--- src/rtl/hazard_ctrl.sv ---
// Pipeline hazard controller: load-use stall and taken-branch squash with stretchable length.
// Optional saturating stall/flush performance counters are built when HAZARD_PERF_CNT_EN is defined.
module hazard_ctrl #(
    parameter int REGADDR_WIDTH       = 4,
    parameter int LOAD_STALL_CYCLES   = 1,
    parameter int BRANCH_FLUSH_CYCLES = 1,
    parameter int CNT_WIDTH           = 16
) (
    input  logic                     clk,
    input  logic                     reset_n,
    input  logic [REGADDR_WIDTH-1:0] id_rs,
    input  logic [REGADDR_WIDTH-1:0] id_rt,
    input  logic                     id_uses_rs,
    input  logic                     id_uses_rt,
    input  logic                     ex_mem_read,
    input  logic [REGADDR_WIDTH-1:0] ex_rt,
    input  logic                     ex_branch_taken,
    output logic                     pc_write,
    output logic                     if_id_write,
    output logic                     if_id_flush,
    output logic                     id_ex_flush,
`ifdef HAZARD_PERF_CNT_EN
    output logic                     busy,
    output logic [CNT_WIDTH-1:0]     stall_cycles,
    output logic [CNT_WIDTH-1:0]     flush_cycles
`else
    output logic                     busy
`endif
);

    typedef enum logic [1:0] {
        RUN    = 2'd0,
        LSTALL = 2'd1,
        BFLUSH = 2'd2
    } state_t;

    localparam logic [3:0] LS_RELOAD =
        4'((LOAD_STALL_CYCLES > 1) ? LOAD_STALL_CYCLES - 2 : 0);
    localparam logic [3:0] BF_RELOAD =
        4'((BRANCH_FLUSH_CYCLES > 1) ? BRANCH_FLUSH_CYCLES - 2 : 0);
    localparam logic LS_STRETCH = (LOAD_STALL_CYCLES > 1);
    localparam logic BF_STRETCH = (BRANCH_FLUSH_CYCLES > 1);

    state_t     state, state_next;
    logic [3:0] cnt, cnt_next;
    logic       lu;

    assign lu = ex_mem_read && (ex_rt != '0) &&
                ((id_uses_rs && (id_rs == ex_rt)) || (id_uses_rt && (id_rt == ex_rt)));

    always_ff @(posedge clk or negedge reset_n) begin
        if (!reset_n) begin
            state <= RUN;
            cnt   <= '0;
        end else begin
            state <= state_next;
            cnt   <= cnt_next;
        end
    end

    always_comb begin
        state_next  = state;
        cnt_next    = cnt;
        pc_write    = 1'b1;
        if_id_write = 1'b1;
        if_id_flush = 1'b0;
        id_ex_flush = 1'b0;
        busy        = (state != RUN);

        if (!reset_n) begin
            pc_write    = 1'b0;
            if_id_write = 1'b0;
            busy        = 1'b0;
            state_next  = RUN;
            cnt_next    = '0;
        end else if (ex_branch_taken) begin
            // A taken branch wins from any state and (re)starts the flush window.
            if_id_flush = 1'b1;
            id_ex_flush = 1'b1;
            if (BF_STRETCH) begin
                state_next = BFLUSH;
                cnt_next   = BF_RELOAD;
            end else begin
                state_next = RUN;
                cnt_next   = '0;
            end
        end else begin
            unique case (state)
                RUN: begin
                    if (lu) begin
                        pc_write    = 1'b0;
                        if_id_write = 1'b0;
                        id_ex_flush = 1'b1;
                        if (LS_STRETCH) begin
                            state_next = LSTALL;
                            cnt_next   = LS_RELOAD;
                        end
                    end
                end
                LSTALL: begin
                    pc_write    = 1'b0;
                    if_id_write = 1'b0;
                    id_ex_flush = 1'b1;
                    if (cnt == '0) state_next = RUN;
                    else           cnt_next   = cnt - 4'd1;
                end
                BFLUSH: begin
                    if_id_flush = 1'b1;
                    id_ex_flush = 1'b1;
                    if (cnt == '0) state_next = RUN;
                    else           cnt_next   = cnt - 4'd1;
                end
                default: begin
                    state_next = RUN;
                    cnt_next   = '0;
                end
            endcase
        end
    end

`ifdef HAZARD_PERF_CNT_EN
    always_ff @(posedge clk or negedge reset_n) begin
        if (!reset_n) begin
            stall_cycles <= '0;
            flush_cycles <= '0;
        end else begin
            if (!pc_write && (stall_cycles != '1))
                stall_cycles <= stall_cycles + CNT_WIDTH'(1);
            if (if_id_flush && (flush_cycles != '1))
                flush_cycles <= flush_cycles + CNT_WIDTH'(1);
        end
    end
`endif

endmodule

--- config.mk ---
export PLATFORM = ihp-sg13g2
export DESIGN_NAME = hazard_ctrl
export DESIGN_NICKNAME = d
export VERILOG_FILES = /design/src/rtl/hazard_ctrl.sv
export SDC_FILE = /design/constraint.sdc
export NUM_CORES = 1
export LEC_CHECK = 0
export BUFFER_PORTS_ARGS = -buffer_cell sg13g2_buf_4
export CORE_AREA = 25 25 88 91
export DETAILED_ROUTE_END_ITERATION = 10
export DIE_AREA = 0 0 113 116
export PLACE_DENSITY = 0.34
export SLEW_MARGIN = 20
export SYNTH_ARGS = -nofsm -noshare
export SYNTH_HDL_FRONTEND = slang
export SYNTH_SLANG_ARGS = --single-unit
--- constraint.sdc ---
create_clock -name clk -period 0.8 [get_ports clk]
set_input_delay 0.08 -clock clk [delete_from_list [all_inputs] [get_ports clk]]
set_output_delay 0.08 -clock clk [all_outputs]
set_load 0.05 [all_outputs]
==> qor.csv, run 1 <==
stage,metric,value,unit
run_status,status,finished with violations,
run_status,failing checks,setup timing,
power,internal power,0.00009371,W
sta,"Hold Vio Cnt, Final",0,
global_route,grt ovf,0,
power,total sequential power,0,W
synthesis,Synth Warn #,1,
die,Die Span X,113,um
final_layout,layout cell share with drive strength beyond 1,50.00,%
power,Logic pwr share,99.9,%
synthesis,"Distinct cells, synth",16,
drt,DR pass1 iterations,4,
sta,max-fanout violation count,0,
power,leak pwr,209.7,nW
global_route,vias in the first global route,283,
run,max-cap viol count,0,
power,sw frac,41.43,%
drt,Final ANT Viol Nets,0,
die,Std-Cell Rows,17,
global_route,GRT Total Usage,1.487,%
final_layout,ant diodes,0,
die,Die Ht,116,um
sta,period utilization,111.6,%
worst_setup_path,crit start category,input port,
worst_setup_path,CP Class,in2out,
power,Reg power frac,0,%
sta,Fmax,1120,MHz
final_layout,final core utilization,18.37,%
min_path,hold crit path type,in2out,
power,NetSw,0.00006644,W
die,TAP cells,0,
worst_setup_path,CP Cell Sequence,buf_16 -> nor4_2 -> nand2b_2 -> nor3_2 -> a221oi_1 -> buf_4,
die,die area,0.01311,mm2
final_layout,CLK BUF,0,
power,Tot Pwr,0.0001604,W
sta,worst setup margin,-0.09294,ns
drt,WL final,1511,um
clock_network,CTS hold repair buffers,0,
final_layout,Reg area,0,um2
global_route,antenna violations before repair,0,
place,GP Congestion,0.5063,
die,IO Pins,23,
synthesis,"Avg Cell Area, Syn",10.77,um2
synthesis,syn nets,49,
sta,relative slew slack,92.20,%
worst_setup_path,critical path required time,0.72,ns
sta,Slew Limit Fails,0,
final_layout,"most common cell after layout, fill and taps aside",buf_4,
sta,RSZ-0062 raised after global routing,true,
drt,DRC viols,0,
drt,DR iter-0 viols,3,
sta,endpoints failing setup,3,
worst_setup_path,Worst Path Max Fanout,3,
die,Initial Utilization,8.326,%
worst_setup_path,Crit. End Element,output port,
global_route,largest net degree at the start of global routing,5,
power,pwr dens,217.7,mW/mm2
final_layout,Area Growth Syn to Fin,120.7,%
global_route,first-pass GRT wire length,2059,um
drt,drt wl/cell,27.98,um
worst_setup_path,slowest library cell on the worst path,a221oi_1,
worst_setup_path,worst endpoint data arrival time,0.81,ns
power,Comb. pwr,0.000160,W
power,peak supply drop,1.625,mV
synthesis,Mapped Cells,31,
power,Top pwr grp,combinational cells,
final_layout,"commonest cells after routing, fill and taps aside","18 x buf_4, 7 x nand2b_1, 4 x xnor2_1",
synthesis,register area share after synthesis,0,%
die,total core area,0.004010,mm2
synthesis,Mapped Area,333.9,um2
final_layout,# fillers,300,
drt,Vias/cell,4.611,
final_layout,area of the multi-input gates,312.1,um2
final_layout,FF+latch count,0,
drt,via count,249,
sta,Final Critical Period,0.8929,ns
final_layout,final net count,74,
place,I/O Buffers,21,
sta,worst slew pin tran,0.1956,ns
worst_setup_path,"Largest stage delay, worst path",0.20,ns
final timing paths:
kind | from | endpoint | slack, ns | cells past startpoint
setup / recovery | ex_rt[0] | pc_write | -0.09 | 6
hold / removal | ex_branch_taken | if_id_flush | 0.42 | 4
synth_stat cells, drive strengths merged:
library cell	instances	area share, %
nand3b	1	3.8
a221oi	1	4.3
buf	2	4.3
nor2	2	4.3
nand4	1	3.3
nor3	2	5.4
nand2b	8	23
or4	2	8.7
xor2	1	4.3
xnor2	4	17
tielo	1	2.2
inv	2	3.3
nand2	1	3.3
nor4	1	6.5
nand3	2	5.4
cell families (layout without fill, tap and decap cells):
group,Yosys count,in the layout,share of synthesized area (%)
AOI/OAI and AO/OA,1,1,4.348
xor gates and xnor gates,5,5,21.74
buffers and inverters,4,27,7.609
other,1,1,2.174
and+or+nand+nor,20,20,64.13
worst max-delay path: cells and delay by family:
kind                   cells  cell delay [ns]
AO/OA/AOI/OAI              1             0.20
AND/OR/NAND/NOR            3             0.28
buffers and inverters      2             0.25
power by group through the flow:
stage | clock network (W) | registers, W | logic (W)
2_1_floorplan | 0 | 0 | 0.0000652
3_3_place_gp | 0 | 0 | 0.000139
3_5_place_dp | 0 | 0 | 0.000140
4_1_cts | 0 | 0 | 0.000160
5_1_grt | 0 | 0 | 0.000171
through the flow:
step	TNS [ns]	worst slack [ns]	hold slack (ns)	area, um2	std cells
final	-0.2445	-0.09294	0.4153	736.6	54
after global routing	-0.4414	-0.1689	0.4436	736.6	54
after CTS	-0.3127	-0.1234	0.4187	722.1	52
after detailed placement	-0.3016	-0.1217	0.4179	635.0	51
after global placement	-0.3017	-0.1204	0.4191	635.0	51
after floorplan	-0.7147	-0.4975	0.2925	339.3	31
repair_timing:
action                                  4_1_cts  5_1_grt
endpoints found under the setup margin        3        3
pin swaps                                     3        8
gates resized for setup                       6        0
setup buffers                                 1        2
cell type report:
cell class	count	share of cell area, %
inverters	2	1.478
multi-input cells	26	42.36
tie cells	1	0.9852
repair buffers	25	55.17
routing by layer:
layer,GRT usage (%),wire [um]
Metal2,3.059,718
Metal3,2.884,785
Metal4,0,7
Metal5,0,0
Power figures use the tool's default switching activity.
==> inputs of run 2 (changes only) <==
TNS_END_PERCENT = 30   (was unset)
==> run 2 against run 1 <==
Net effect: the flow still finishes with violations (setup timing); sequential cell count is the same; non-clock buffer count is the same; via count shrank 2.0%; power shrank 1.2%; global-route usage grew 0.063 points; combinational power is essentially flat; core utilization shrank 0.14 points; first-iteration DRC count grew 67%; worst hold slack gained 0.0028 ns; worst setup slack gained 0.0086 ns; critical path type unchanged; critical endpoint is now if_id_write; largest power group unchanged.
==> qor.csv, run 2 (same netlist as run 1, synthesis figures left out) <==
stage,metric,value,unit
worst_setup_path,Worst Path Max Fanout,3,
sta,worst slew pin tran,0.1832,ns
power,pwr dens,216.6,mW/mm2
power,Reg power frac,0,%
sta,period utilization,110.5,%
final_layout,"most common cell after layout, fill and taps aside",buf_4,
power,total sequential power,0,W
final_layout,ant diodes,0,
power,Logic pwr share,99.9,%
drt,DR iter-0 viols,5,
drt,Final ANT Viol Nets,0,
global_route,vias in the first global route,295,
place,I/O Buffers,21,
sta,Fmax,1131,MHz
worst_setup_path,worst endpoint data arrival time,0.80,ns
run,max-cap viol count,0,
worst_setup_path,critical path required time,0.72,ns
run_status,status,finished with violations,
final_layout,"commonest cells after routing, fill and taps aside","18 x buf_4, 7 x nand2b_1, 4 x xnor2_1, 4 x buf_1",
die,die area,0.01311,mm2
worst_setup_path,Crit. End Element,output port,
die,IO Pins,23,
global_route,grt ovf,0,
global_route,Metal2 Resource Use GR,2.989,%
die,TAP cells,0,
sta,worst setup margin,-0.08435,ns
global_route,GR peak layer,Metal3,
power,peak supply drop,1.589,mV
run_status,failing checks,setup timing,
final_layout,CLK BUF,0,
power,sw frac,41.27,%
worst_setup_path,crit start category,input port,
drt,via count,244,
worst_setup_path,slowest library cell on the worst path,a221oi_1,
worst_setup_path,"Largest stage delay, worst path",0.19,ns
global_route,Metal3 Track Usage GR,3.163,%
drt,DR pass1 iterations,3,
sta,relative slew slack,92.69,%
sta,Final Critical Period,0.8844,ns
global_route,antenna violations before repair,0,
place,total placed cells including tap cells,51,
global_route,Metal4 Resource Use GR,0,%
drt,Vias/cell,4.519,
final_layout,"non-filler cells, final",54,
sta,"Hold Vio Cnt, Final",0,
worst_setup_path,CP Class,in2out,
power,internal power,0.00009281,W
die,Die Span X,113,um
power,Top pwr grp,combinational cells,
place,detailed placer's ending HPWL,1355,um
global_route,GRT Total Usage,1.550,%
final_layout,area of the multi-input gates,308.4,um2
die,Std-Cell Rows,17,
sta,Slew Limit Fails,0,
global_route,first-pass GRT wire length,2152,um
min_path,hold crit path type,in2out,
global_route,largest net degree at the start of global routing,5,
clock_network,CTS hold repair buffers,0,
final_layout,Final Instance Area,731.2,um2
final_layout,# fillers,307,
die,Die Ht,116,um
power,leak pwr,208.7,nW
place,GP Congestion,0.5128,
worst_setup_path,Setup crit start,ex_rt[0],
final_layout,FF+latch count,0,
power,Comb. pwr,0.000158,W
worst_setup_path,CP Cell Sequence,buf_16 -> nor4_2 -> nand2b_2 -> nor3_2 -> a221oi_1 -> buf_4,
place,dpl cell area,631.4,um2
drt,drt wl/cell,27.22,um
sta,max-fanout violation count,0,
drt,DRC viols,0,
final_layout,layout cell share with drive strength beyond 1,46.30,%
sta,RSZ-0062 raised after global routing,true,
final_layout,final net count,74,
worst_setup_path,Critical Path End,if_id_write,
drt,WL final,1470,um
final_layout,Area Growth Syn to Fin,119.0,%
die,total core area,0.004010,mm2
die,Initial Utilization,8.326,%
final_layout,Reg area,0,um2
power,NetSw,0.00006537,W
sta,endpoints failing setup,3,
run 2: worst min path at each step:
stage | startpoint | endpoint | slack, ns | cells past startpoint
3_3_place_gp | ex_branch_taken | if_id_flush | 0.43 | 4
4_1_cts | ex_branch_taken | if_id_flush | 0.42 | 4
2_1_floorplan | ex_branch_taken | if_id_flush | 0.34 | 2
5_1_grt | ex_branch_taken | if_id_flush | 0.45 | 4
3_5_place_dp | ex_branch_taken | if_id_flush | 0.42 | 4
6_report | ex_branch_taken | if_id_flush | 0.42 | 4
run 2: per-stage QoR:
step                total power [W]  setup TNS, ns  hold slack [ns]  util, %  worst slack (ns)
detailed placement        0.0001383        -0.2900           0.4239    15.75           -0.1122
global placement          0.0001391        -0.3349           0.4265    15.75           -0.1275
floorplan                0.00006434        -0.7278           0.3363        -           -0.4979
CTS                       0.0001543        -0.3013           0.4244    17.65           -0.1144
finish                    0.0001584        -0.2399           0.4181    18.24          -0.08435
global route              0.0001696        -0.5051           0.4452    18.24           -0.1777
run 2: metal layers:
layer	routed length, um	up-vias
Metal5	0	-
Metal4	0	0
Metal3	784	0
Metal2	685	95
Metal1	-	149
run 2: layout make-up:
type	count	area share, %
Tie cell	1	0.9926
Inverter	2	1.489
Timing Repair Buffer	25	55.33
Multi-Input combinational cell	26	42.18
run 2: critical path, delay by kind of cell:
| family | cells | cell delay, ns |
|---|---|---|
| AOI/OAI and AO/OA | 1 | 0.19 |
| buffers and inverters | 2 | 0.25 |
| and+or+nand+nor | 3 | 0.28 |
run 2: power groups by stage:
stage | clock [W] | sequential [W] | combinational [W]
2_1_floorplan | 0 | 0 | 0.0000643
5_1_grt | 0 | 0 | 0.000170
4_1_cts | 0 | 0 | 0.000154
3_5_place_dp | 0 | 0 | 0.000138
3_3_place_gp | 0 | 0 | 0.000139
run 2: what timing repair did:
item                       4_1_cts  5_1_grt
pin swaps                        3        4
setup endpoints to repair        3        3
gates resized for setup          5        1
cloned                           0        0
setup buffers                    1        2
==> inputs of run 3 (changes only) <==
==> constraint.sdc (replaced) <==
create_clock -name clk -period 0.8 [get_ports clk]
set_input_delay 0.08 -clock clk [delete_from_list [all_inputs] [get_ports clk]]
set_output_delay 0.08 -clock clk [all_outputs]
set_load 0.02 [all_outputs]
==> run 3 against run 2 <==
Net effect: cell count is 3.7% lower; maximum frequency increased by 2.5%; global-route usage did not move; combinational power is 16% lower; worst hold slack got worse by 0.021 ns; core utilization shrank 1.1 points; the run still ends with setup timing unresolved; via count down 2.0%; worst setup slack gained 0.022 ns; critical endpoint unchanged.
==> qor.csv, run 3 (same netlist as run 1, synthesis figures left out) <==
stage,metric,value,unit
sta,endpoints failing setup,3,
worst_setup_path,worst endpoint data arrival time,0.78,ns
final_layout,Reg area,0,um2
die,total core area,0.004010,mm2
final_layout,layout cell share with drive strength beyond 1,48.08,%
global_route,GRT Total Usage,1.550,%
sta,RSZ-0062 raised after global routing,true,
clock_network,Post-CTS Setup Bufs,0,
drt,DR iter-0 viols,12,
sta,worst slew pin tran,0.1941,ns
worst_setup_path,CP Class,in2out,
clock_network,CTS hold repair buffers,0,
global_route,largest net degree at the start of global routing,5,
power,Logic pwr share,99.9,%
drt,Final ANT Viol Nets,0,
power,leak pwr,210.6,nW
sta,max-fanout violation count,0,
place,total placed cells including tap cells,52,
global_route,Metal3 Track Usage GR,3.024,%
power,pwr dens,193.9,mW/mm2
power,Top pwr grp,combinational cells,
final_layout,Final Instance Area,685.8,um2
drt,DRC viols,0,
drt,via count,239,
sta,period utilization,107.8,%
drt,DR pass1 iterations,3,
place,dpl cell area,645.9,um2
power,NetSw,0.00004882,W
min_path,Hold Startpoint,ex_branch_taken,
final_layout,final core utilization,17.10,%
global_route,grt ovf,0,
sta,relative slew slack,92.26,%
run_status,failing checks,setup timing,
final_layout,FF+latch count,0,
place,detailed placer's ending HPWL,1327,um
final_layout,"non-filler cells, final",52,
min_path,hold crit path type,in2out,
drt,WL final,1433,um
final_layout,final net count,72,
die,Initial Utilization,8.326,%
die,Die Ht,116,um
sta,worst setup margin,-0.06242,ns
place,GP Congestion,0.4991,
drt,drt wl/cell,27.56,um
final_layout,CLK BUF,0,
die,IO Pins,23,
run,max-cap viol count,0,
sta,"Hold Vio Cnt, Final",0,
min_path,Worst Hold Path EP,if_id_flush,
worst_setup_path,Worst Path Max Fanout,4,
worst_setup_path,crit start category,input port,
global_route,first-pass GRT wire length,2210,um
final_layout,"commonest cells after routing, fill and taps aside","19 x buf_4, 7 x nand2b_1, 4 x xnor2_1",
place,I/O Buffers,21,
sta,worst hold slack,0.3967,ns
die,die area,0.01311,mm2
global_route,vias in the first global route,310,
worst_setup_path,critical path required time,0.72,ns
final_layout,Area Growth Syn to Fin,105.4,%
global_route,GR peak layer,Metal2,
power,Reg power frac,0,%
power,internal power,0.00008395,W
final_layout,ant diodes,0,
sta,Final Critical Period,0.8624,ns
global_route,Metal4 Resource Use GR,0,%
power,Comb. pwr,0.000133,W
sta,Fmax,1160,MHz
global_route,antenna violations before repair,0,
die,Die Span X,113,um
global_route,Metal2 Resource Use GR,3.165,%
die,Std-Cell Rows,17,
power,total sequential power,0,W
worst_setup_path,Crit. End Element,output port,
drt,Vias/cell,4.596,
final_layout,# fillers,306,
power,peak supply drop,0.5472,mV
power,sw frac,36.71,%
sta,Setup TNS Final,-0.1241,ns
run_status,status,finished with violations,
sta,Slew Limit Fails,0,
die,TAP cells,0,
min_path,WHS Path Cells,4,
final_layout,"most common cell after layout, fill and taps aside",buf_4,
[run 3: routing by layer]
layer,part of all wire [%],wire length (um),up-vias
Metal1,-,-,145
Metal2,46,656,94
Metal3,54,776,0
Metal4,0,0,0
Metal5,0,0,-
[run 3: per-stage QoR]
stage | total power [W] | setup slack, ns
after CTS | 0.0001349 | -0.08263
final | 0.0001330 | -0.06242
after global placement | 0.0001257 | -0.07604
after global routing | 0.0001469 | -0.1544
after floorplan | 0.00005038 | -0.1150
after detailed placement | 0.0001253 | -0.08991
[run 3: timing repair]
action / CTS / global route
pin swaps: 4 / 1
setup endpoints to repair: 3 / 3
gates resized for setup: 3 / 0
[run 3: worst max-delay path by stage]
stage / from / to / slack, ns
4_1_cts: ex_rt[1] / pc_write / -0.08
6_report: ex_rt[1] / if_id_write / -0.06
2_1_floorplan: ex_rt[1] / pc_write / -0.11
3_5_place_dp: ex_rt[1] / pc_write / -0.09
5_1_grt: ex_rt[1] / if_id_write / -0.15
3_3_place_gp: ex_rt[1] / if_id_write / -0.08
[run 3: final cells by class]
class                      count  area [um2]  area share [%]
inverter                       2       10.89           1.587
multi-input combinational     26       308.4           44.97
timing repair buffer          23       359.3           52.38
tie                            1       7.258           1.058
[run 3: critical path, cell delays in order]
cell and delay, ns:
buf_16 0.06, nor4_2 0.12, nand2b_2 0.12, nor3_2 0.04, a221oi_1 0.20, buf_4 0.17
[run 3: power groups by stage]
| stage | registers (W) | logic [W] | clock network, W |
|---|---|---|---|
| after floorplan | 0 | 0.0000504 | 0 |
| after global routing | 0 | 0.000147 | 0 |
| after global placement | 0 | 0.000126 | 0 |
| after CTS | 0 | 0.000135 | 0 |
| after detailed placement | 0 | 0.000125 | 0 |
